==> src/rtl/jesd204b_tpl_mapper_if.sv <==
// -----------------------------------------------------------------------------
// jesd204b_tpl_mapper_if
// Frame-level stream bundle for the JESD204B transport-layer mapper.
//   Input side : tx_datain  (S*M*N bits, sample k at [k*N +: N])
//                tx_ctrlin  (max(S*M*CS,1) bits, sample k at [k*CS +: CS])
//                in_valid / in_ready handshake
//   Output side: tx_dataout (S*M*N' bits, lane i word at [i*8*F +: 8*F])
//                out_valid / out_ready handshake
//                out_somf / out_eomf multiframe markers
// The master modport is the frame source/sink (test or upstream logic);
// the slave modport is the mapper itself.
// -----------------------------------------------------------------------------
interface jesd204b_tpl_mapper_if #(
   parameter int CONVERTERS  = 8,
   parameter int RESOLUTION  = 11,
   parameter int CONTROL     = 2,
   parameter int SAMPLE_SIZE = 16,
   parameter int SAMPLES     = 1
);
   localparam int NS     = SAMPLES * CONVERTERS;
   localparam int DIN_W  = NS * RESOLUTION;
   localparam int CIN_W  = (NS * CONTROL > 0) ? NS * CONTROL : 1;
   localparam int DOUT_W = NS * SAMPLE_SIZE;

   logic [DIN_W-1:0]  tx_datain;
   logic [CIN_W-1:0]  tx_ctrlin;
   logic              in_valid;
   logic              in_ready;
   logic [DOUT_W-1:0] tx_dataout;
   logic              out_valid;
   logic              out_ready;
   logic              out_somf;
   logic              out_eomf;

   modport master (
      output tx_datain, tx_ctrlin, in_valid, out_ready,
      input  in_ready, tx_dataout, out_valid, out_somf, out_eomf
   );

   modport slave (
      input  tx_datain, tx_ctrlin, in_valid, out_ready,
      output in_ready, tx_dataout, out_valid, out_somf, out_eomf
   );
endinterface

==> src/rtl/jesd204b_tpl_mapper.sv <==
// -----------------------------------------------------------------------------
// jesd204b_tpl_mapper
// JESD204B transmit transport layer: packs one frame of converter samples
// (data + control + tail) into per-lane octet words, one frame per cycle,
// through a single output register stage with valid/ready backpressure.
//
// Ports
//   clk      : clock
//   rst      : synchronous, active-high reset
//   link_en  : mapper enable; low drops the held word and restarts the
//              multiframe count
//   bus      : jesd204b_tpl_mapper_if.slave (input frame, output lane words,
//              handshakes, start/end-of-multiframe markers)
//
// Build option
//   TPL_TAIL_PRBS_EN : when defined, tail bits carry lfsr[T-1:0] of a
//                      15-bit x^15+x^14+1 LFSR stepped once per accepted
//                      frame; otherwise tail bits are zero.
//
// Sample word layout, MSB first: {data[N-1:0], ctrl[CS-1:0], tail[T-1:0]}.
// Sample k goes to lane k/(M*S/L), slot k%(M*S/L); slot 0 is the MSB slot.
// -----------------------------------------------------------------------------
module jesd204b_tpl_mapper #(
   parameter int LANES         = 4,
   parameter int CONVERTERS    = 8,
   parameter int RESOLUTION    = 11,
   parameter int CONTROL       = 2,
   parameter int SAMPLE_SIZE   = 16,
   parameter int SAMPLES       = 1,
   parameter int FRAMES_PER_MF = 32
) (
   input logic                  clk,
   input logic                  rst,
   input logic                  link_en,
   jesd204b_tpl_mapper_if.slave bus
);
   localparam int NS     = SAMPLES * CONVERTERS;
   localparam int SPL    = NS / LANES;                 // sample slots per lane
   localparam int T      = SAMPLE_SIZE - RESOLUTION - CONTROL;
   localparam int TW     = (T > 0) ? T : 1;
   localparam int DOUT_W = NS * SAMPLE_SIZE;
   localparam int FW     = (FRAMES_PER_MF > 1) ? $clog2(FRAMES_PER_MF) : 1;
   localparam logic [FW-1:0] FLAST = FW'(FRAMES_PER_MF - 1);

   logic [DOUT_W-1:0] mapped;
   logic [DOUT_W-1:0] dout;
   logic              ov;
   logic              somf;
   logic              eomf;
   logic              accept;
   logic [FW-1:0]     fcnt;
   logic [TW-1:0]     tail;

   // Ready depends on the registered valid and the downstream ready, so a
   // drain and a new accept can share a cycle (one frame per cycle).
   assign bus.in_ready = link_en && !rst && (!ov || bus.out_ready);
   assign accept       = bus.in_valid && bus.in_ready;

`ifdef TPL_TAIL_PRBS_EN
   // Tail width is assumed <= 15 so the tail fits in the LFSR state.
   logic [14:0] lfsr;

   always_ff @(posedge clk) begin
      if (rst)
         lfsr <= 15'h7FFF;
      else if (accept)
         lfsr <= {lfsr[13:0], lfsr[14] ^ lfsr[13]};
   end

   assign tail = lfsr[TW-1:0];
`else
   assign tail = '0;
`endif

   for (genvar k = 0; k < NS; k++) begin : g_smp
      // Lane base plus slot offset counted down from the lane MSB.
      localparam int POS = (k / SPL) * SPL * SAMPLE_SIZE
                         + (SPL - 1 - (k % SPL)) * SAMPLE_SIZE;
      logic [RESOLUTION+CONTROL-1:0] head;

      if (CONTROL > 0) begin : g_cs
         assign head = {bus.tx_datain[k*RESOLUTION +: RESOLUTION],
                        bus.tx_ctrlin[k*CONTROL +: CONTROL]};
      end else begin : g_nocs
         assign head = bus.tx_datain[k*RESOLUTION +: RESOLUTION];
      end

      if (T > 0) begin : g_tail
         assign mapped[POS +: SAMPLE_SIZE] = {head, tail};
      end else begin : g_notail
         assign mapped[POS +: SAMPLE_SIZE] = head;
      end
   end

   always_ff @(posedge clk) begin
      if (rst) begin
         dout <= '0;
         ov   <= 1'b0;
         somf <= 1'b0;
         eomf <= 1'b0;
         fcnt <= '0;
      end else if (!link_en) begin
         ov   <= 1'b0;
         somf <= 1'b0;
         eomf <= 1'b0;
         fcnt <= '0;
      end else if (accept) begin
         dout <= mapped;
         ov   <= 1'b1;
         somf <= (fcnt == '0);
         eomf <= (fcnt == FLAST);
         fcnt <= (fcnt == FLAST) ? '0 : fcnt + 1'b1;
      end else if (bus.out_ready) begin
         ov <= 1'b0;
      end
   end

   assign bus.tx_dataout = dout;
   assign bus.out_valid  = ov;
   assign bus.out_somf   = somf;
   assign bus.out_eomf   = eomf;
endmodule
==> src/flat_wrapper.sv <==
// flat-port wrapper written by rule: the top's interface ports become plain ports
module jesd204b_tpl_mapper_flat 
#(
   parameter int LANES         = 4,
   parameter int CONVERTERS    = 8,
   parameter int RESOLUTION    = 11,
   parameter int CONTROL       = 2,
   parameter int SAMPLE_SIZE   = 16,
   parameter int SAMPLES       = 1,
   parameter int FRAMES_PER_MF = 32
)
  (clk, rst, link_en, bus_tx_datain, bus_tx_ctrlin, bus_in_valid, bus_out_ready, bus_in_ready, bus_tx_dataout, bus_out_valid, bus_out_somf, bus_out_eomf);
  jesd204b_tpl_mapper_if #(.CONVERTERS(CONVERTERS), .RESOLUTION(RESOLUTION), .CONTROL(CONTROL), .SAMPLE_SIZE(SAMPLE_SIZE), .SAMPLES(SAMPLES)) bus_i ();
  input logic clk;
  input logic rst;
  input logic link_en;
  input wire logic [$bits(bus_i.tx_datain)-1:0] bus_tx_datain;
  input wire logic [$bits(bus_i.tx_ctrlin)-1:0] bus_tx_ctrlin;
  input wire logic [$bits(bus_i.in_valid)-1:0] bus_in_valid;
  input wire logic [$bits(bus_i.out_ready)-1:0] bus_out_ready;
  output wire logic [$bits(bus_i.in_ready)-1:0] bus_in_ready;
  output wire logic [$bits(bus_i.tx_dataout)-1:0] bus_tx_dataout;
  output wire logic [$bits(bus_i.out_valid)-1:0] bus_out_valid;
  output wire logic [$bits(bus_i.out_somf)-1:0] bus_out_somf;
  output wire logic [$bits(bus_i.out_eomf)-1:0] bus_out_eomf;
  assign bus_i.tx_datain = bus_tx_datain;
  assign bus_i.tx_ctrlin = bus_tx_ctrlin;
  assign bus_i.in_valid = bus_in_valid;
  assign bus_i.out_ready = bus_out_ready;
  assign bus_in_ready = bus_i.in_ready;
  assign bus_tx_dataout = bus_i.tx_dataout;
  assign bus_out_valid = bus_i.out_valid;
  assign bus_out_somf = bus_i.out_somf;
  assign bus_out_eomf = bus_i.out_eomf;
  jesd204b_tpl_mapper #(.LANES(LANES), .CONVERTERS(CONVERTERS), .RESOLUTION(RESOLUTION), .CONTROL(CONTROL), .SAMPLE_SIZE(SAMPLE_SIZE), .SAMPLES(SAMPLES), .FRAMES_PER_MF(FRAMES_PER_MF)) u_core (.clk(clk), .rst(rst), .link_en(link_en), .bus(bus_i));
endmodule
==> config.mk <==
export PLATFORM = ihp-sg13g2
export DESIGN_NAME = jesd204b_tpl_mapper_flat
export DESIGN_NICKNAME = d
export VERILOG_FILES = /design/src/rtl/jesd204b_tpl_mapper_if.sv /design/src/rtl/jesd204b_tpl_mapper.sv /design/src/flat_wrapper.sv
export SDC_FILE = /design/constraint.sdc
export NUM_CORES = 1
export LEC_CHECK = 0
export ABC_AREA = 1
export BUFFER_PORTS_ARGS = -buffer_cell sg13g2_buf_1
export CAP_MARGIN = 40
export CORE_MARGIN = 35
export CORE_UTILIZATION = 44
export CTS_CLUSTER_SIZE = 4
export DETAILED_ROUTE_END_ITERATION = 10
export PLACE_DENSITY = 0.74
export SYNTH_ARGS = -nofsm -noshare
export SYNTH_HDL_FRONTEND = slang
export SYNTH_SLANG_ARGS = --single-unit
==> constraint.sdc <==
create_clock -name clk -period 0.9 [get_ports clk]
set_input_delay 0 -clock clk [delete_from_list [all_inputs] [get_ports clk]]
set_output_delay 0 -clock clk [all_outputs]
set_load 0.01 [all_outputs]
# Word-level counts from Yosys, hierarchy flattened

Cells that the tools add are included.
Widths: inputs -> output; s select.

Register bits: 112
Input bits: 109
Output and inout port bits: 132
Logic and storage cells: 21

$add $sub $neg: 1
Equality and inequality tests: 1
Multiplexer cells: 3
Bitwise logic cells: 1
Reduce and logical (&&, ||, !) cells: 10

Operators with widths:

| cell                | count |
|---|---|
| $add 5x1->5 const B | 1 |
| $eq 5x5->1 const B  | 1 |
| $logic_not 5->1     | 1 |
| $mux 5              | 1 |
| $logic_and 1x1->1   | 3 |
| $logic_not 1->1     | 2 |
| $mux 1              | 2 |
| $reduce_and 2->1    | 1 |
| $reduce_bool 2->1   | 1 |
| $reduce_or 2->1     | 1 |
| $logic_or 1x1->1    | 1 |
| $not 1->1           | 1 |

# Logic depth before layout (Yosys ltp)

Gate-level depths: netlist of run 1.

Depth in word-level cells: 5
Depth in mapped cells: 9
Depth with buffers taken out: 7

# Worst setup path before layout of run 1

No wires, ideal clock.

Path kind: reg-to-reg
Start point: register u_core.ov, in the netlist u_core.bus.out_valid
End point: register u_core.dout[37], in the netlist u_core.bus.tx_dataout[37]
Setup time: 0.126 ns
Arrival: 0.802 ns
Data required time: 0.774 ns
Setup slack: -0.029 ns
Stages on the path, launching flop included: 9
Path buffers: 2
Period minus slack after synthesis: 0.929 ns
Path through: dfrbpq_1 -> inv_1 -> nor2_1 -> nor2_2 -> nand2_1 -> buf_4 -> buf_2 -> nand2_1 -> a21oi_1

Word-level cells in the longest chain between the ends: 5

RTL lines:

| item                              | RTL line                   | RTL |
|---|---|---|
| from (decl)                       | jesd204b_tpl_mapper.sv:47  | `logic ov;` |
| from (signal assigned)            | jesd204b_tpl_mapper.sv:98  | `ov <= 1'b0;` |
| from (signal assigned)            | jesd204b_tpl_mapper.sv:103 | `ov <= 1'b0;` |
| from (signal assigned)            | jesd204b_tpl_mapper.sv:109 | `ov <= 1'b1;` |
| $logic_not 1->1                   | jesd204b_tpl_mapper.sv:56  | `assign bus.in_ready = link_en && !rst && (!ov \|\| bus.out_ready);` |
| $logic_or 1x1->1                  | jesd204b_tpl_mapper.sv:56  |  |
| $logic_and 1x1->1                 | jesd204b_tpl_mapper.sv:56  |  |
| via bus_in_ready                  | flat_wrapper.sv:21         | `output wire logic [$bits(bus_i.in_ready)-1:0] bus_in_ready;` |
| $logic_and 1x1->1                 | jesd204b_tpl_mapper.sv:57  | `assign accept = bus.in_valid && bus.in_ready;` |
| $reduce_and 2->1 (no source line) | -                          |  |
| to (signal assigned)              | jesd204b_tpl_mapper.sv:108 | `dout <= mapped;` |
| to (decl)                         | jesd204b_tpl_mapper.sv:46  | `logic [DOUT_W-1:0] dout;` |

The timed path passes the listed nets, and every way through them passes these cells.
A chain may end at the register's enable or synchronous reset.

# Final worst setup path of run 1

Start point: register u_core.ov, in the netlist u_core.bus.out_valid
End point: register u_core.dout[29], in the netlist u_core.bus.tx_dataout[29]

Word-level cells in the longest chain between the ends: 5

RTL lines:

| item                              | RTL line |
|---|---|
| $logic_not 1->1                   | jesd204b_tpl_mapper.sv:56 |
| $logic_or 1x1->1                  | jesd204b_tpl_mapper.sv:56 |
| $logic_and 1x1->1                 | jesd204b_tpl_mapper.sv:56 |
| $logic_and 1x1->1                 | jesd204b_tpl_mapper.sv:57 |
| $reduce_and 2->1 (no source line) | - |

No other way between the ends.

==> flow_summary.toml, run 1 <==
[status]
run_status = "finished with violations"
failed_checks = "fanout limit, setup timing"

[sta]
setup_viol = 92
slew_violations = 0
drv_fanout = 1
clock_skew_ns = 0.0114
layout_setup_ws_ns = -0.0803
timing.fmax_ghz = 1.02
fin_crit_ns = 0.980
rsz0062_at_grt = "true"
maxSlewHeadroom_pct = 89.9
setup-tns-final_ns = -2.54
fin_crit_sh_pct = 109
finalHoldViolCount = 0
worst_pin_slew_ns = 0.252

[critical_path]
path_depth = 9
worstPathArrival_ns = 1.14
crit_required_ns = 1.06
worstSetupEndpointType = "register"
crit_top_cell = "buf_8"
crit_start = "u_core.bus.out_valid"
critPathCapture = "u_core.bus.tx_dataout[29]"
timing.rr.end = "u_core.bus.tx_dataout[29]"
r2r.worst_path.cells = 9
reg2reg_from = "u_core.bus.out_valid"
ff2ff_setup_slack_ns = -0.08
worstPathMaxFanout = 8
slowest_stage = "dfrbpq_1"
crit_chain = "inv_2 -> nor2_2 -> nor2_2 -> nand2_2 -> buf_8 -> buf_8 -> buf_8 -> nand2_1 -> a21oi_1"
max_stage_delay_ns = 0.19
startpoint_type = "register"
crit_type = "register to register"
crit_buf_inv = 4
path_delay_family = "buffers and inverters"

[layout]
n_antenna_cell = 0
fin_util_pct = 80.0
final_layout_size_suffix_gt1_share_pct = 24.5
fin_nets = 1133
syn_to_final_growth_pct = 77.8

[clocking]
clock-sinks = 112
h-tree-depth = 4
clk_latency_ns = 0.31
clk_pin_slew_ns = 0.03
clock_path_buffers = 2
cts_tree = "done"
root_buffer = "buf_8"
numCtsBuffers = 17

[logic_synthesis]
netlist_area_um2 = 8980
yosys_warnings = 1
synth_cell_type_count = 18
syn_avg_cell_area_um2 = 16.9
yosys_register_bits = 112
synth_seq_area_share_pct = 61.1
syn_inst = 530

[route]
routed-wl-metal4_mm = 1.69
wl_per_cell_um = 32.2
routed_wl_mm = 32.9
drc = 0
first_iter_violations = 354
ant_nets = 0
dr.pass1.iters = 4
wl_metal2_mm = 17.8
drt-vias-per-instance = 5.18
routed-wl-metal3_mm = 13.4
vias = 5291

[floorplan]
taps = 0
dieArea_um2 = 45300
ios = 241
start_util_pct = 45.0
die_h_um = 213
rows = 37
core_area_um2 = 19900
die-width_um = 213

[global_route]
antenna_found_initial = 0
grt_pass1_vias = 5260
grt_first_pass_wirelength_mm = 42.7
track_usage_pct = 8.70
grt_overflow = 0
grt_max_degree = 17

[power_and_ir_drop]
combPwrFrac_pct = 10.4
power.total_uw = 12300
netSwitchingPower_uw = 2050
peakVddDrop_mv = 17.4
p_seq_share_pct = 56.6
p_per_area_nw_per_um2 = 773
p_leak_uw = 0.412
pwr-share-clk_pct = 33.0
internal_power_uw = 10300
p_sw_share_pct = 16.6

[place]
post-place-ws_ns = -0.0961
io_buffers = 216
place_congestion = 0.598
hpwl_mm = 21.8

[flow_run]
cap_violations = 0

[min_path]
hold_path.class = "input pin to register"
hold_path_depth = 4
## worst min path at each step
stage | to | slack [ns] | start
after detailed placement | u_core.bus.tx_dataout[9] | 0.17 | bus_tx_datain[15]
after CTS | u_core.bus.out_valid | -0.009 | bus_out_ready
after global placement | u_core.bus.tx_dataout[95] | 0.17 | bus_tx_datain[54]
final | u_core.fcnt[0] | 0.06 | link_en
after global routing | u_core.fcnt[0] | 0.05 | link_en
after floorplan | bus_in_ready | 0.10 | bus_out_ready
## cell usage in the layout, fill, tap and decap left out
cell type,synthesis,final
dlygate4sd3_1,0,105
buf_2,7,7
nor2_2,1,3
a21oi_2,0,65
o21ai_1,2,2
nor2_1,12,10
buf_8,11,22
nand2_1,217,110
buf_1,35,241
inv_2,0,1
nor2b_1,1,1
buf_4,7,2
nand2_2,1,108
nand3_1,3,3
inv_1,8,7
dfrbpq_1,112,112
a21oi_1,107,42
nor3_1,3,3
tielo,1,24
nor3_2,1,1
buf_16,0,41
tiehi,1,112
## cell type report
cell class	count	area (um2)
repair buffers	401	5190
inverters	8	45.4
flip-flops and latches	112	5490
multi-input cells	348	3500
clock buffers	17	749
fillers	717	3980
tie cells	136	987
## state kept, by name, indices dropped and copies added (netlist names)
name,count
u_core.bus.out_valid,1
u_core.bus.out_eomf,1
u_core.fcnt,5
u_core.bus.tx_dataout,104
u_core.bus.out_somf,1
## logic make-up after synthesis
group | Yosys count | share of synthesized area, %
AND/OR/NAND/NOR | 239 | 19.6
flip-flops | 112 | 61.1
AO/OA/AOI/OAI | 109 | 11.0
buffers and inverters | 68 | 8.05
other | 2 | 0.162
## worst reg2reg max path, delay by kind of cell (launching register included)
kind	cells	stage delay, ns
AOI/OAI and AO/OA	1	0.10
buffers and inverters	4	0.29
DFF	1	0.19
and+or+nand+nor	4	0.28
## synth_stat cells
cell	n	area, um2
nor2_2	1	10.9
tielo	1	7.26
buf_2	7	63.5
nand2_1	217	1570
nand3_1	3	27.2
nor2b_1	1	9.07
o21ai_1	2	18.1
dfrbpq_1	112	5490
inv_1	8	43.5
nor3_2	1	16.3
a21oi_1	107	971
buf_4	7	102
nor3_1	3	27.2
nand2_2	1	10.9
nor2_1	12	87.1
buf_8	11	259
tiehi	1	7.26
buf_1	35	254
## metrics by stage
step / area, um2 / std cells / hold WS (ns)
after floorplan: 9950 / 664 / 0.102
after global placement: 11700 / 896 / 0.170
after detailed placement: 11700 / 896 / 0.172
after CTS: 14700 / 1020 / -0.00915
after global routing: 16000 / 1022 / 0.0480
final: 16000 / 1022 / 0.0619
## metal layers
layer / global-route usage, % / part of all wire [%] / vias up
Metal1: - / - / 2611
Metal2: 22.2 / 54 / 2509
Metal5: 0 / 0 / -
Metal4: 0.545 / 5.1 / 0
Metal3: 13.1 / 41 / 171
## power groups by stage
| stage | registers (uW) | clock network (uW) | logic [uW] |
|---|---|---|---|
| floorplan | 7060 | 0 | 324 |
| global placement | 7030 | 0 | 656 |
| detailed placement | 7030 | 0 | 660 |
| CTS | 6970 | 4100 | 1040 |
| global route | 6990 | 4300 | 1380 |
| finish | 6980 | 4070 | 1280 |
## timing repair
item	CTS	global route
hold endpoints to repair	105	0
hold buffers	105	0
pin swaps	28	53
setup buffers	3	3
resized for setup	71	186
gates cloned	0	0
endpoints found under the setup margin	108	111
(Power assumes the default switching activity.)
==> inputs of run 2 (changes only) <==
TNS_END_PERCENT = 30   (was unset)
==> flow_summary.toml, run 2 (same netlist as run 1, synthesis figures left out) <==
[route]
first_iter_violations = 384
vias = 5281
dr.pass1.iters = 4
wl_per_cell_um = 30.9
ant_nets = 0
drc = 0
drt-vias-per-instance = 5.16
routed_wl_mm = 31.6

[sta]
worst_pin_slew_ns = 0.240
maxSlewHeadroom_pct = 90.4
timing.fmax_ghz = 0.996
setup_viol = 80
slew_violations = 0
layout_setup_ws_ns = -0.104
fin_crit_ns = 1.00
rsz0062_at_grt = "true"
clock_skew_ns = 0.0120
fin_crit_sh_pct = 112
setup-tns-final_ns = -1.72
drv_fanout = 1
finalHoldViolCount = 0

[power_and_ir_drop]
p_leak_uw = 0.432
p_per_area_nw_per_um2 = 796
power.total_uw = 12200
peakVddDrop_mv = 16.5

[critical_path]
startpoint_type = "register"
worstSetupEndpointType = "register"
worstPathArrival_ns = 1.15
crit_required_ns = 1.05
worstPathMaxFanout = 8
crit_type = "register to register"

[clocking]
clk_latency_ns = 0.30
root_buffer = "buf_8"
h-tree-depth = 4
clock-sinks = 112
cts_tree = "done"
clock_path_buffers = 2
clk_pin_slew_ns = 0.03
numCtsBuffers = 17

[layout]
fin_cells = 1023
layout.cells.most_common = "buf_1"
largest_reg_flops = 104
final_layout_size_suffix_gt1_share_pct = 19.4
syn_to_final_growth_pct = 71.0
fin_nets = 1134
layout_common_cells = "buf_1 (242), nand2_1 (142), dfrbpq_1 (112), tiehi (112), dlygate4sd3_1 (105)"
n_antenna_cell = 0

[place]
dpl.cell_count = 896
hpwl_mm = 21.8
place_congestion = 0.598
post-place-ws_ns = -0.0961
io_buffers = 216

[global_route]
grt_pass1_vias = 5274
grt_first_pass_wirelength_mm = 42.2
antenna_found_initial = 0
grt_max_degree = 17
grt_overflow = 0
track_usage_pct = 8.56

[floorplan]
ios = 241
taps = 0
core_area_um2 = 19900
rows = 37
die_h_um = 213
die-width_um = 213
dieArea_um2 = 45300
start_util_pct = 45.0

[status]
run_status = "finished with violations"
failed_checks = "fanout limit, setup timing"

[min_path]
hold_path.class = "input pin to register"

[flow_run]
cap_violations = 0
## run 2: changes by cell type in the layout (fill, tap and decap cells not counted)
cell / change
nand2_2: -32
a21oi_1: +20
buf_16: -14
buf_1: +1
buf_2: +6
buf_8: +8
a21oi_2: -20
nand2_1: +32
## run 2: area by class of cell
type | count | area (um2)
fillers | 770 | 4590
clock buffers | 17 | 749
inverters | 8 | 45.4
repair buffers | 402 | 4800
tie cells | 136 | 987
multi-input cells | 348 | 3280
flip-flops and latches | 112 | 5490
## run 2: stage by stage
stage               hold WS [ns]  util [%]  instance area [um2]
floorplan                  0.102         -                 9950
global placement           0.170      58.6                11700
detailed placement         0.172      58.6                11700
CTS                     -0.00915      73.1                14600
global route              0.0147      77.0                15300
finish                    0.0191      77.0                15300
## run 2: worst paths after layout
kind	from	end	slack, ns	cells after the start
setup / recovery	u_core.bus.out_valid	u_core.bus.tx_dataout[29]	-0.10	9
hold / removal	bus_out_ready	u_core.bus.out_valid	0.02	5
setup reg to reg	u_core.bus.out_valid	u_core.bus.tx_dataout[29]	-0.10	9
hold reg to reg	u_core.bus.tx_dataout[92]	u_core.bus.tx_dataout[92]	0.29	2
## run 2: timing repair
action | in CTS | in global routing
setup buffers | 3 | 3
hold endpoints to repair | 105 | 0
cloned | 0 | 0
pin swaps | 15 | 39
endpoints found under the setup margin | 108 | 109
hold buffers | 105 | 0
resized for setup | 55 | 131
## run 2: layer usage
layer   routed length (um)  GRT usage [%]  vias to the layer above
Metal3               13300           13.0                      181
Metal4                1440          0.382                        0
Metal5                   0              0                        -
Metal2               16800           21.8                     2479
Metal1                   -              -                     2621
## run 2: critical path: stages (launching register included)
cell      delay [ns]
dfrbpq_1        0.19
inv_2           0.03
nor2_2          0.08
nor2_2          0.07
nand2_2         0.05
buf_8           0.10
buf_8           0.08
buf_16          0.07
nand2_1         0.08
a21oi_1         0.11
## run 2: report_power, final
| part | total (uW) | switching (uW) | internal [uW] |
|---|---|---|---|
| logic | 1180 | 555 | 628 |
| registers | 6980 | 56.0 | 6930 |
| clock network | 4050 | 1390 | 2660 |
==> inputs of run 3 (changes only) <==
PLACE_DENSITY = unset   (was 0.74)
PLACE_DENSITY_LB_ADDON = 0.1   (was unset)
==> flow_summary.toml, run 3 (same netlist as run 1, synthesis figures left out) <==
[power_and_ir_drop]
p_per_area_nw_per_um2 = 787
p_leak_uw = 0.430
peakVddDrop_mv = 23.1
power.total_uw = 12200

[clocking]
clk_latency_ns = 0.29
clk_pin_slew_ns = 0.03
clock_path_buffers = 2
h-tree-depth = 4
root_buffer = "buf_8"
numCtsBuffers = 17
clock-sinks = 112
cts_tree = "done"
hold_buffers = 104

[sta]
layout_setup_ws_ns = -0.0527
finalHoldViolCount = 1
timing.fmax_ghz = 1.05
clock_skew_ns = 0.00220
holdWs_ns = -0.103
fin_crit_ns = 0.953
maxSlewHeadroom_pct = 90.9
drv_fanout = 1
setup_viol = 85
fin_crit_sh_pct = 106
rsz0062_at_grt = "true"
slew_violations = 0
worst_pin_slew_ns = 0.227

[layout]
final_layout_size_suffix_gt1_share_pct = 19.4
largest_reg_flops = 104
layout_common_cells = "buf_1 (239), nand2_1 (143), tiehi (112)"
syn_to_final_growth_pct = 72.0
layout.cells.most_common = "buf_1"
fin_util_pct = 77.4
fin_nets = 1129
n_antenna_cell = 0

[critical_path]
worstSetupEndpointType = "register"
crit_type = "register to register"
crit_required_ns = 1.07
worstPathArrival_ns = 1.12
r2r.worst_path.cells = 8
ff2ff_setup_slack_ns = -0.05
startpoint_type = "register"
worstPathMaxFanout = 7
reg2reg_from = "u_core.bus.out_valid"
timing.rr.end = "u_core.bus.tx_dataout[103]"

[status]
failed_checks = "hold timing, fanout limit, setup timing"
run_status = "finished with violations"

[floorplan]
dieArea_um2 = 45300
taps = 0
start_util_pct = 45.0
rows = 37
core_area_um2 = 19900
die-width_um = 213
die_h_um = 213
ios = 241

[global_route]
grt_max_degree = 17
track_usage_pct = 8.11
antenna_found_initial = 0
grt_pass1_vias = 5276
grt_overflow = 0
grt_first_pass_wirelength_mm = 40.5

[place]
hpwl_mm = 21.9
post-place-ws_ns = -0.158
io_buffers = 216
place_congestion = 0.560

[route]
ant_nets = 0
dr.pass1.iters = 4
first_iter_violations = 314
drc = 0
drt-vias-per-instance = 4.89
vias = 4973
routed_wl_mm = 29.1
wl_per_cell_um = 28.6

[min_path]
hold_start = "bus_tx_datain[49]"
worstHoldEndpoint = "u_core.bus.tx_dataout[90]"
hold_path.class = "input pin to register"
hold_path_depth = 3

[flow_run]
cap_violations = 0
==> run 3: cell count changes in the layout (fill, tap and decap cells not counted), moves of 2 or more <==
cell / change
buf_4: +3
buf_1: -3
buf_2: -2
buf_8: -9
buf_16: +7
==> run 3: how the worst max path moves through the flow <==
| stage | startpoint | endpoint | slack, ns | cells past startpoint |
|---|---|---|---|---|
| 2_1_floorplan | u_core.bus.out_valid | u_core.bus.tx_dataout[37] | 0.03 | 8 |
| 3_3_place_gp | u_core.bus.out_valid | u_core.bus.tx_dataout[92] | -0.06 | 9 |
| 3_5_place_dp | u_core.bus.out_valid | u_core.bus.tx_dataout[90] | -0.16 | 9 |
| 4_1_cts | u_core.bus.out_valid | u_core.bus.tx_dataout[90] | -0.08 | 8 |
| 5_1_grt | u_core.bus.out_valid | u_core.bus.tx_dataout[121] | -0.10 | 8 |
| 6_report | u_core.bus.out_valid | u_core.bus.tx_dataout[103] | -0.05 | 8 |
==> run 3: critical path: stages, from the launching register on <==
cell and delay (ns):
dfrbpq_2 0.18, inv_2 0.03, nor2_2 0.04, nor3_2 0.14, buf_8 0.14, buf_16 0.09
buf_16 0.07, nand2_2 0.05, a21oi_2 0.07
==> run 3: area by class of cell <==
cell class	count	area, um2
sequential	112	5490
timing repair buffer	397	4890
fill	782	4500
multi-input combinational	348	3270
tie	136	987
clock buffer	17	749
inverter	8	45.4
==> run 3: metrics by stage <==
stage          cells  area (um2)  setup TNS, ns
4_1_cts         1018       14900          -4.65
3_3_place_gp     891       11700          -3.15
5_1_grt         1018       15400          -7.58
2_1_floorplan    664        9950              0
3_5_place_dp     891       11700          -7.38
6_report        1018       15400          -2.15
==> run 3: timing repair <==
| action | in CTS | in global routing |
|---|---|---|
| setup endpoints to repair | 109 | 112 |
| gates resized for setup | 89 | 91 |
| setup buffers | 6 | 0 |
| endpoints found under the hold margin | 105 | 1 |
| pin swaps | 12 | 20 |
==> run 3: routing by layer <==
metal / global-route usage [%] / up-vias / wire [um]
Metal1: - / 2605 / -
Metal2: 20.6 / 2278 / 16300
Metal3: 12.5 / 90 / 12200
Metal4: 0.182 / 0 / 668
Metal5: 0 / - / 0
==> run 3: where the power goes <==
part / switching [uW] / internal (uW)
logic: 543 / 641
clock network: 1330 / 2660
registers: 51.3 / 6930
